===== config.mk =====
export PLATFORM = ihp-sg13g2
export DESIGN_NAME = stochastic_decoder
export DESIGN_NICKNAME = d
export VERILOG_FILES = /design/src/rtl/stochastic_decoder.sv
export SDC_FILE = /design/constraint.sdc
export NUM_CORES = 1
export LEC_CHECK = 0
export ABC_AREA = 1
export BUFFER_PORTS_ARGS = -buffer_cell sg13g2_buf_2
export CELL_PAD_IN_SITES_DETAIL_PLACEMENT = 2
export CELL_PAD_IN_SITES_GLOBAL_PLACEMENT = 2
export CORE_MARGIN = 20
export CORE_UTILIZATION = 40
export CTS_CLUSTER_DIAMETER = 40
export DETAILED_ROUTE_END_ITERATION = 16
export GPL_ROUTABILITY_DRIVEN = 0
export PLACE_DENSITY = 0.88
export REMOVE_ABC_BUFFERS = 1
export SLEW_MARGIN = 25
export SYNTH_ARGS = -nofsm -noshare
export SYNTH_HDL_FRONTEND = slang
export SYNTH_SLANG_ARGS = --single-unit

===== constraint.sdc =====
create_clock -name clk -period 2.8 [get_ports clk]
set_input_delay 0.28 -clock clk [delete_from_list [all_inputs] [get_ports clk]]
set_output_delay 0.28 -clock clk [all_outputs]
set_load 0.02 [all_outputs]

===== src/rtl/stochastic_decoder.sv =====
// stochastic_decoder
//   Converts a unipolar stochastic bitstream back into a binary count. It
//   counts the ones seen over a window of N = 2**LOG_LEN valid samples.
//   The result is held until the next conversion completes.
//
//   Optional feature macro: STOCH_DEC_RUNNING_EN
//   When this macro is defined, the running_count output exposes the live
//   partial ones count.
//
// Ports
//   clk           in   system clock, rising edge
//   rst           in   synchronous active-high reset
//   start         in   request a conversion (accepted only in IDLE)
//   abort         in   cancel the conversion in progress; result untouched
//   bitstream_in  in   stochastic sample bit
//   bit_valid     in   bitstream_in carries a sample this cycle
//   busy          out  high while accumulating
//   done          out  one-cycle pulse when result updates
//   result        out  ones counted in the last completed window (0..N)
//   running_count out  live ones count (STOCH_DEC_RUNNING_EN only)
module stochastic_decoder #(
  parameter int LOG_LEN = 8,
  parameter int RES_W   = LOG_LEN + 1
) (
  input  logic             clk,
  input  logic             rst,
  input  logic             start,
  input  logic             abort,
  input  logic             bitstream_in,
  input  logic             bit_valid,
  output logic             busy,
  output logic             done,
`ifdef STOCH_DEC_RUNNING_EN
  output logic [RES_W-1:0] running_count,
`endif
  output logic [RES_W-1:0] result
);

  localparam int CW = LOG_LEN + 1;
  // Sample index of the Nth valid sample (N-1 counted before it).
  localparam logic [CW-1:0] LAST = {1'b0, {LOG_LEN{1'b1}}};

  typedef enum logic {IDLE, ACCUM} state_e;

  state_e           state_q, state_d;
  logic [CW-1:0]    sample_cnt_q, sample_cnt_d;
  logic [RES_W-1:0] ones_cnt_q, ones_cnt_d;
  logic [RES_W-1:0] result_q, result_d;
  logic             done_q, done_d;

  always_ff @(posedge clk) begin
    if (rst) begin
      state_q      <= IDLE;
      sample_cnt_q <= '0;
      ones_cnt_q   <= '0;
      result_q     <= '0;
      done_q       <= 1'b0;
    end else begin
      state_q      <= state_d;
      sample_cnt_q <= sample_cnt_d;
      ones_cnt_q   <= ones_cnt_d;
      result_q     <= result_d;
      done_q       <= done_d;
    end
  end

  always_comb begin
    state_d      = state_q;
    sample_cnt_d = sample_cnt_q;
    ones_cnt_d   = ones_cnt_q;
    result_d     = result_q;
    done_d       = 1'b0;
    unique case (state_q)
      IDLE: begin
        // abort has priority over start, even in IDLE
        if (start && !abort) begin
          state_d      = ACCUM;
          sample_cnt_d = '0;
          ones_cnt_d   = '0;
        end
      end
      ACCUM: begin
        if (abort) begin
          // The sample at the abort edge is dropped; counters are frozen so
          // the optional running count keeps its partial value.
          state_d = IDLE;
        end else if (bit_valid) begin
          sample_cnt_d = sample_cnt_q + CW'(1);
          ones_cnt_d   = ones_cnt_q + RES_W'(bitstream_in);
          if (sample_cnt_q == LAST) begin
            state_d  = IDLE;
            result_d = ones_cnt_d;
            done_d   = 1'b1;
          end
        end
      end
      default: state_d = IDLE;
    endcase
  end

  assign busy   = (state_q == ACCUM);
  assign done   = done_q;
  assign result = result_q;
`ifdef STOCH_DEC_RUNNING_EN
  assign running_count = ones_cnt_q;
`endif

endmodule


==> impl_metrics.csv, run 1 <==
group,metric,value,unit
status,outcome,"completed",
sta,drv_fanout,0,
pwr,p_leak,187,nW
placement,dp_hpwl,4000,um
sta,totalNegativeSetupSlack,0,ns
global_routing,gr-max-usage-layer,"Metal2",
logic_synthesis,yosys-top-cells-area,"dfrbpq_1 56%, nor2_1 7.8%, inv_1 4.5%",
cts,cts_tree,"built",
sta,timing.final.crit_share,46.7,%
worst_setup_path,slowest_delay,0.24,ns
global_routing,grt_usage,5.33,%
cts,cts.clk_slew.worst_paths,0.04,ns
die,start_util,42.2,%
sta,layout_min_cycle_time,1.31,ns
cts,htreeDepth,3,
detailed_routing,drt.antenna.violating_nets,0,
worst_setup_path,r2r_setup_slack,1.49,ns
cts,cts.root.buffer_cell,"buf_4",
sta,worst_slew_pin_slew,0.260,ns
global_routing,use_metal2,15.4,%
cells_and_area,fin_util,50.5,%
worst_setup_path,path_cells,"inv_1, nor2_1, and2_1, nor2b_1, inv_1, o21ai_1, nand2_1, o21ai_1",
global_routing,grt_use_metal3,7.06,%
cts,cts_max_path_buffers,2,
logic_synthesis,syn-cell-area,2530,um2
worst_hold_path,hold_end,"ones_cnt_q[7]$_SDFFE_PP0P_",
global_routing,grtUsagemetal4,0,%
logic_synthesis,synth_cell_types,24,
logic_synthesis,yosys-top-cells-count,"29 x dfrbpq_1, 27 x nor2_1, 21 x inv_1",
die,fp.dieArea,14300,um2
global_routing,grt_overflow_total,0,
global_routing,grt_start_max_net_pins,9,
sta,setup_viol,0,
die,die_h,119,um
sta,rsz0062_at_grt,"false",
logic_synthesis,seq_area_frac_synth,56.2,%
sta,relSlewSlack,89.6,%
logic_synthesis,yosysTopAreaCellShare,56.2,%
cells_and_area,n_antenna_cell,0,
die,std_cell_rows,20,
detailed_routing,vias,1161,
cells_and_area,nFillCells,414,
worst_setup_path,crit_fanout,6,
cts,clock_latency,0.21,ns
logic_synthesis,yosysWarnings,1,
global_routing,antenna_found_initial,0,
die,core,5990,um2
worst_setup_path,slowest_stage,"nor2b_1",
worst_setup_path,r2r-end,"sample_cnt_q[8]$_SDFFE_PP0P_",
logic_synthesis,synth_ff_type,"dfrbpq_1",
cts,cts_hold_buf,0,
worst_setup_path,r2r_cells,8,
sta,maxSlewViolCount,0,
worst_hold_path,hold_path_depth,2,
logic_synthesis,ys_seq_elements,29,
worst_setup_path,worstSetupEndpointType,"flop",
worst_setup_path,worstSetupStartpointType,"flop",
global_routing,first_global_vias,1288,
detailed_routing,drt_iter0_drc,39,
worst_hold_path,hp-start,"rst",
die,die_width,119,um
detailed_routing,first_pass_iters,4,
worst_setup_path,crit_family,"simple AND/OR/NAND/NOR gates",
pwr,peakVddDrop,2.11,mV
sta,fmax,764,MHz
die,io_pins,17,
detailed_routing,wl_per_cell,23.2,um
logic_synthesis,yosysTopAreaCell,"dfrbpq_1",
worst_hold_path,hold_path.class,"primary input to flop",
logic_synthesis,yosysMostFrequentCell,"dfrbpq_1",
cells_and_area,syn_to_final_growth,19.7,%
logic_synthesis,synth_area_per_cell,15.9,um2
worst_setup_path,crit_required,2.89,ns
worst_setup_path,r2r_start,"busy$_SDFF_PP0_",
worst_setup_path,critPathKind,"flop to flop",
die,well_tap_count,0,
cts,cts_buffers,9,
detailed_routing,vias_per_cell,5.38,
placement,port_buffers,16,
global_routing,grt_pass1_wl,8140,um
run,maxCapViolCount,0,
cts,cts_resized,0,
detailed_routing,drt-total-wl,5000,um
cts,clock_sinks,29,
cells_and_area,nets,221,
cts,cts_setup_buffers,0,
pwr,p_per_area,267,nW/um2
detailed_routing,drc_errors,0,
worst_setup_path,crit_buf_inv,2,
worst_setup_path,worst_ep_arrival_time,1.39,ns
sta,finClkSkew,0.00474,ns
sta,hold_viol,0,
cells_and_area,drive_gt1_share,15.3,%
logic_synthesis,synthesis.instances,159,
==> per-layer routing <==
layer | vias to the layer above | wire length (um)
Metal1 | 626 | -
Metal2 | 526 | 3120
Metal3 | 9 | 1810
Metal4 | 0 | 63
Metal5 | - | 0
==> report_power, final <==
part	switching [mW]	total, mW	internal, mW
combinational	0.0180	0.0235	0.00548
clock	0.102	0.223	0.120
sequential	0.000771	0.562	0.561
total	0.121	0.808	0.687
==> through the flow <==
step / setup slack, ns / hold WS, ns / power (mW) / std cells / instance area (um2)
6_report: 1.49 / 0.248 / 0.808 / 216 / 3020
3_3_place_gp: 1.46 / 0.284 / 0.590 / 204 / 2880
5_1_grt: 1.30 / 0.240 / 0.836 / 216 / 3020
4_1_cts: 1.46 / 0.249 / 0.814 / 216 / 3020
2_1_floorplan: 1.53 / 0.275 / 0.581 / 183 / 2700
3_5_place_dp: 1.41 / 0.294 / 0.591 / 204 / 2880
==> how the worst max path moves through the flow <==
stage                         start  cells after the start                            to  slack [ns]
floorplan           busy$_SDFF_PP0_                      9  sample_cnt_q[7]$_SDFFE_PP0P_        1.53
global placement       bitstream_in                     10        result[8]$_SDFFE_PP0P_        1.46
finish              busy$_SDFF_PP0_                      8  sample_cnt_q[8]$_SDFFE_PP0P_        1.49
CTS                 busy$_SDFF_PP0_                      8  sample_cnt_q[8]$_SDFFE_PP0P_        1.46
detailed placement     bitstream_in                      9    ones_cnt_q[8]$_SDFFE_PP0P_        1.41
global route        busy$_SDFF_PP0_                      8  sample_cnt_q[8]$_SDFFE_PP0P_        1.30
==> sequential cells by signal, indices dropped and copies added (netlist names) <==
name,count
busy,1
done,1
ones_cnt_q,9
result,9
sample_cnt_q,9
==> area by class of cell <==
cell class	count	area (um2)	share of cell area, %
flip-flops and latches	29	1420	47.0
multi-input cells	104	951	31.4
tie cells	29	210	6.96
repair buffers	21	181	6.00
clock buffers	9	131	4.32
inverters	21	114	3.78
clock inverters	3	16.3	0.540
==> layout by cell type, fill, tap and decap left out, types with 2 or more instances in the layout <==
master,n
xor2_1,3
dfrbpq_1,29
nor3_2,2
a21oi_2,2
tiehi,29
nor2b_1,3
inv_1,24
nor2_1,27
buf_1,5
a22oi_1,6
nand3_1,3
nor3_1,9
o21ai_1,11
nand2_1,15
xnor2_1,2
a21oi_1,11
nand2_2,4
buf_4,9
buf_2,16
==> cell families (layout without fill, tap and decap cells) <==
| kind of cell | count (synthesis) | in the layout | synth area share, % |
|---|---|---|---|
| simple gates | 68 | 68 | 22.5 |
| compound gates | 31 | 31 | 12.2 |
| flops | 29 | 29 | 56.2 |
| buf+inv | 25 | 54 | 5.89 |
| xor+xnor | 5 | 5 | 2.87 |
| other cells | 1 | 29 | 0.287 |
Note: power is estimated with default switching activity, not from simulation.
==> inputs of run 2 (changes only) <==
ABC_AREA = 0   (was 1)
CORE_UTILIZATION = 36   (was 40)
PLACE_DENSITY = 0.81   (was 0.88)
clock period = 1.1 ns   (was 2.8 ns; I/O delays follow)
==> run 2 against run 1 <==
Net effect: the flow now finishes with violations (negative setup slack); global-route usage rose by 0.43 points; sequential share of layout area fell by 7.8 points; sequential power rose to 2.5 times the previous value; largest cell class unchanged.
==> impl_metrics.csv, run 2 <==
group,metric,value,unit
cts,cts.clk_slew.worst_paths,0.04,ns
worst_setup_path,worst_ep_arrival_time,1.22,ns
cts,clock_latency,0.23,ns
cells_and_area,layout_common_cells,"29 x tiehi, 29 x buf_1, 21 x buf_2, 17 x a21oi_1, 16 x dfrbpq_1",
sta,drv_fanout,0,
global_routing,first_global_vias,1651,
pwr,peakVddDrop,10.7,mV
global_routing,grt_pass1_wl,10600,um
detailed_routing,drt.antenna.violating_nets,0,
logic_synthesis,synth_cell_types,35,
cts,cts_buffers,9,
logic_synthesis,synth_ff_type,"dfrbpq_1",
sta,relSlewSlack,86.6,%
detailed_routing,drt-total-wl,7010,um
worst_setup_path,critPathKind,"flop to flop",
worst_hold_path,hold_path_depth,2,
worst_setup_path,crit_buf_inv,1,
worst_setup_path,path_cells,"nand4_1, nor4_2, buf_2, o21ai_1, a21oi_2",
die,io_pins,17,
pwr,p_per_area,570,nW/um2
die,well_tap_count,0,
detailed_routing,metal2_length,4200,um
die,std_cell_rows,23,
sta,finClkSkew,0.00934,ns
worst_setup_path,crit_fanout,7,
worst_setup_path,r2r_cells,5,
pwr,p_leak,267,nW
logic_synthesis,syn-cell-area,2900,um2
die,die_width,130,um
logic_synthesis,synth_area_per_cell,16.8,um2
sta,hold_viol,0,
sta,totalNegativeSetupSlack,-0.0448,ns
cells_and_area,syn_to_final_growth,27.4,%
worst_setup_path,crit_required,1.20,ns
logic_synthesis,ys_seq_elements,29,
logic_synthesis,synthesis.instances,172,
detailed_routing,drt_iter0_drc,77,
placement,dp_hpwl,4900,um
cells_and_area,n_antenna_cell,0,
detailed_routing,vias_per_cell,5.88,
placement,dp_cells,232,
run,maxCapViolCount,0,
status,outcome,"finished, violations left",
cells_and_area,stdcell_count,258,
logic_synthesis,yosys-top-cells-count,"29 x dfrbpq_1, 18 x a21oi_1, 14 x nand2_1, 14 x o21ai_1, 12 x nor2_1",
global_routing,antenna_found_initial,0,
logic_synthesis,seq_area_frac_synth,49.1,%
cts,clock_sinks,29,
logic_synthesis,yosysMostFrequentCell,"dfrbpq_1",
sta,rsz0062_at_grt,"true",
global_routing,grt_overflow_total,0,
die,start_util,37.3,%
cts,cts_tree,"built",
sta,timing.final.crit_share,102,%
cells_and_area,nets,263,
logic_synthesis,yosysTopAreaCell,"dfrbpq_1",
detailed_routing,metal4_length,90,um
cells_and_area,drive_gt1_share,26.4,%
worst_setup_path,crit_cells,5,
cts,cts_hold_buf,0,
sta,setup_viol,3,
sta,layout_min_cycle_time,1.12,ns
status,violations,"negative setup slack",
logic_synthesis,yosysTopAreaCellShare,49.1,%
global_routing,grt_usage,5.76,%
cells_and_area,nFillCells,503,
pwr,internal_power,1.76,mW
worst_setup_path,crit_family,"simple AND/OR/NAND/NOR gates",
worst_setup_path,slowest_delay,0.23,ns
sta,hold-worst-slack,0.0454,ns
logic_synthesis,yosys-top-cells-area,"dfrbpq_1 49%, a21oi_1 5.6%, o21ai_1 4.4%",
pwr,finalPower,2.10,mW
die,core,7760,um2
cts,cts_max_path_buffers,2,
worst_setup_path,slowest_stage,"nor4_2",
pwr,p_switching,0.340,mW
worst_setup_path,worstSetupStartpointType,"flop",
detailed_routing,wl_per_cell,27.2,um
detailed_routing,drc_errors,0,
die,die_h,130,um
cts,cts.root.buffer_cell,"buf_4",
sta,worst_slew_pin_slew,0.337,ns
die,fp.dieArea,16800,um2
placement,port_buffers,16,
global_routing,grt_start_max_net_pins,9,
worst_setup_path,r2r_setup_slack,-0.02,ns
detailed_routing,route.metal3.wl,2720,um
pwr,swShare,16.2,%
sta,fin_ws,-0.0194,ns
pwr,p_comb_share,3.9,%
sta,fmax,893,MHz
sta,maxSlewViolCount,0,
detailed_routing,vias,1517,
pwr,seqPwrFrac,68.2,%
logic_synthesis,yosysWarnings,1,
detailed_routing,first_pass_iters,4,
cts,htreeDepth,3,
worst_hold_path,hold_path.class,"primary input to flop",
worst_setup_path,worstSetupEndpointType,"flop",
pwr,power_frac_clock,28.0,%
==> run 2: changes by cell type in the layout (fill, tap and decap cells not counted), sizes merged, moves of 4 or more <==
cell	delta
a21oi	+8
a22oi	-6
and4	+4
buf	+33
inv	-16
nand4	+6
nor2	-14
nor3	-7
xnor2	+5
==> run 2: worst reg2reg max path, stage by stage (launching register included) <==
cell      delay (ns)
dfrbpq_1        0.19
nand4_1         0.20
nor4_2          0.23
buf_2           0.18
o21ai_1         0.10
a21oi_2         0.08
==> run 2: metrics by stage <==
stage          instance area (um2)  worst slack, ns  utilization (%)
5_1_grt                       3690           -0.116             47.5
2_1_floorplan                 3010           -0.111                -
4_1_cts                       3540          0.00494             45.6
3_5_place_dp                  3350          -0.0160             43.2
6_report                      3690          -0.0194             47.5
3_3_place_gp                  3350           0.0393             43.2
==> run 2: worst paths after layout <==
| kind | startpoint | to |
|---|---|---|
| max | sample_cnt_q[0]$_SDFFE_PP0P_ | result[6]$_SDFFE_PP0P_ |
| min | abort | busy$_SDFF_PP0_ |
| max reg2reg | sample_cnt_q[0]$_SDFFE_PP0P_ | result[6]$_SDFFE_PP0P_ |
| min reg2reg | result[0]$_SDFFE_PP0P_ | result[0]$_SDFFE_PP0P_ |
==> run 2: cell families (layout without fill, tap and decap cells) <==
kind of cell | count (synthesis) | count (layout) | synth area share [%]
flip-flops | 29 | 29 | 49.1
XOR/XNOR | 13 | 13 | 6.52
multiplexers | 2 | 2 | 1.25
AND/OR/NAND/NOR | 76 | 76 | 25.8
buffers and inverters | 13 | 71 | 4.14
other | 1 | 29 | 0.251
AO/OA/AOI/OAI | 38 | 38 | 13.0
==> run 2: area by class of cell <==
cell class | instances | area, um2 | area share (%)
Multi-Input combinational cell | 129 | 1380 | 37.5
Clock buffer | 9 | 131 | 3.54
Clock inverter | 3 | 16.3 | 0.442
Sequential cell | 29 | 1440 | 39.1
Tie cell | 29 | 210 | 5.70
Timing Repair Buffer | 54 | 477 | 12.9
Inverter | 5 | 29.0 | 0.787
==> run 2: layer usage <==
| layer | share of wire, % | vias to the layer above | global-route usage [%] |
|---|---|---|---|
| Metal4 | 1.3 | 0 | 0 |
| Metal2 | 60 | 732 | 16.0 |
| Metal1 | - | 773 | - |
| Metal5 | 0 | - | 0 |
| Metal3 | 39 | 12 | 8.09 |
==> run 2: timing repair <==
item / 4_1_cts / 5_1_grt
setup endpoints to repair: 4 / 21
setup buffers: 4 / 12
resized for setup: 4 / 23
pin swaps: 3 / 15
==> run 2: power groups by stage <==
stage                     sequential (mW)  combinational, mW  clock [mW]
after floorplan                      1.45             0.0331           0
after global placement               1.45             0.0691           0
after detailed placement             1.45             0.0716           0
after CTS                            1.43             0.0722       0.593
after global routing                 1.43             0.0912       0.659
final                                1.43             0.0815       0.588
==> inputs of run 3 (changes only) <==
MAX_ROUTING_LAYER = Metal4   (was not set)
==> run 3 against run 2 <==
Net effect: the run still ends with negative setup slack unresolved; clock power is essentially flat; setup slack improved by 0.0067 ns; largest cell class unchanged; critical path depth unchanged.
==> impl_metrics.csv, run 3 (synthesis results as in run 2) <==
group,metric,value,unit
cells_and_area,seq_area,1440,um2
pwr,swShare,16.2,%
sta,worst_slew_pin_slew,0.333,ns
global_routing,grt_pass1_wl,10600,um
cts,cts_buffers,9,
die,die_h,130,um
placement,dp_cells,232,
cells_and_area,multi_input_area,1380,um2
pwr,p_leak,267,nW
pwr,power_frac_clock,28.0,%
placement,port_buffers,16,
status,outcome,"finished, violations left",
cts,cts.root.buffer_cell,"buf_4",
die,core,7760,um2
global_routing,grt_overflow_total,0,
sta,fmax,899,MHz
cts,cts.clk_slew.worst_paths,0.04,ns
cts,clock_sinks,29,
cells_and_area,fin_area,3690,um2
pwr,peakVddDrop,10.5,mV
sta,maxSlewViolCount,0,
sta,finClkSkew,0.00845,ns
global_routing,grt_use_metal3,8.09,%
detailed_routing,drt-total-wl,7040,um
status,violations,"negative setup slack",
sta,hold_viol,0,
worst_setup_path,crit_required,1.19,ns
cells_and_area,nFillCells,503,
sta,layout_min_cycle_time,1.11,ns
die,std_cell_rows,23,
cells_and_area,stdcell_count,258,
cells_and_area,drive_gt1_share,26.4,%
global_routing,grt_usage,8.03,%
global_routing,first_global_vias,1653,
die,start_util,37.3,%
worst_setup_path,worst_ep_arrival_time,1.21,ns
cts,clock_latency,0.23,ns
pwr,p_switching,0.341,mW
global_routing,grtUsagemetal4,0,%
die,well_tap_count,0,
cells_and_area,nets,263,
sta,setup_viol,3,
worst_setup_path,crit_fanout,7,
worst_setup_path,critPathKind,"flop to flop",
sta,drv_fanout,0,
detailed_routing,first_pass_iters,4,
cts,cts_tree,"built",
detailed_routing,drt_iter0_drc,100,
worst_hold_path,hold_path.class,"primary input to flop",
sta,relSlewSlack,86.7,%
sta,rsz0062_at_grt,"true",
global_routing,antenna_found_initial,0,
detailed_routing,drt.antenna.violating_nets,0,
detailed_routing,drc_errors,0,
pwr,finalPower,2.10,mW
cells_and_area,n_antenna_cell,0,
sta,timing.final.crit_share,101,%
global_routing,use_metal2,16.0,%
detailed_routing,vias,1522,
cts,htreeDepth,3,
global_routing,gr-max-usage-layer,"Metal2",
pwr,internal_power,1.76,mW
cts,cts_max_path_buffers,2,
placement,pre_cts_ws,-0.0160,ns
global_routing,grt_start_max_net_pins,9,
detailed_routing,wl_per_cell,27.3,um
die,io_pins,17,
die,fp.dieArea,16800,um2
worst_setup_path,worstSetupEndpointType,"flop",
detailed_routing,vias_per_cell,5.90,
placement,dp_hpwl,4900,um
pwr,p_comb_share,3.9,%
die,die_width,130,um
run,maxCapViolCount,0,
cells_and_area,syn_to_final_growth,27.4,%
pwr,p_per_area,570,nW/um2
placement,dpl_cell_area,3350,um2
worst_setup_path,worstSetupStartpointType,"flop",
cells_and_area,layout_common_cells,"29 x tiehi, 29 x buf_1, 21 x buf_2, 17 x a21oi_1, 16 x dfrbpq_1",
pwr,seqPwrFrac,68.1,%
sta,fin_ws,-0.0127,ns
run 3: final timing paths:
check / from / endpoint / slack, ns / depth (start not counted)
setup / recovery: sample_cnt_q[0]$_SDFFE_PP0P_ / result[7]$_SDFFE_PP0P_ / -0.01 / 5
hold / removal: abort / busy$_SDFF_PP0_ / 0.04 / 2
setup reg to reg: sample_cnt_q[0]$_SDFFE_PP0P_ / result[7]$_SDFFE_PP0P_ / -0.01 / 5
hold reg to reg: result[0]$_SDFFE_PP0P_ / result[0]$_SDFFE_PP0P_ / 0.31 / 2
run 3: what timing repair did:
| item | 4_1_cts | 5_1_grt |
|---|---|---|
| setup buffers | 4 | 12 |
| gates resized for setup | 4 | 23 |
| hold buffers | 0 | 0 |
| endpoints found under the setup margin | 4 | 21 |
| pin swaps | 3 | 15 |
run 3: layout make-up:
class	count	area share (%)
inverter	5	0.787
multi-input combinational	129	37.5
sequential	29	39.1
tie	29	5.70
timing repair buffer	54	12.9
clock inverter	3	0.442
clock buffer	9	3.54
run 3: layer usage:
metal / wire (um) / share of wire [%]
Metal2: 4210 / 60
Metal4: 103 / 1.5
Metal3: 2730 / 39
Metal5: 0 / 0
run 3: per-stage QoR:
step / setup TNS [ns] / util (%) / hold WS (ns)
2_1_floorplan: -1.05 / - / 0.160
3_3_place_gp: 0 / 43.2 / 0.280
3_5_place_dp: -0.0160 / 43.2 / 0.286
4_1_cts: 0 / 45.6 / 0.0466
5_1_grt: -0.855 / 47.5 / 0.0329
6_report: -0.0265 / 47.5 / 0.0425
run 3: power groups by stage:
stage	combinational [mW]	clock [mW]	sequential, mW
2_1_floorplan	0.0331	0	1.45
3_3_place_gp	0.0691	0	1.45
3_5_place_dp	0.0716	0	1.45
4_1_cts	0.0722	0.593	1.43
5_1_grt	0.0912	0.659	1.43
6_report	0.0812	0.589	1.43
run 3: worst max-delay path: stages, from the launching register on:
cell,delay (ns)
dfrbpq_1,0.19
nand4_1,0.20
nor4_2,0.23
buf_2,0.18
o21ai_1,0.09
a21oi_1,0.09
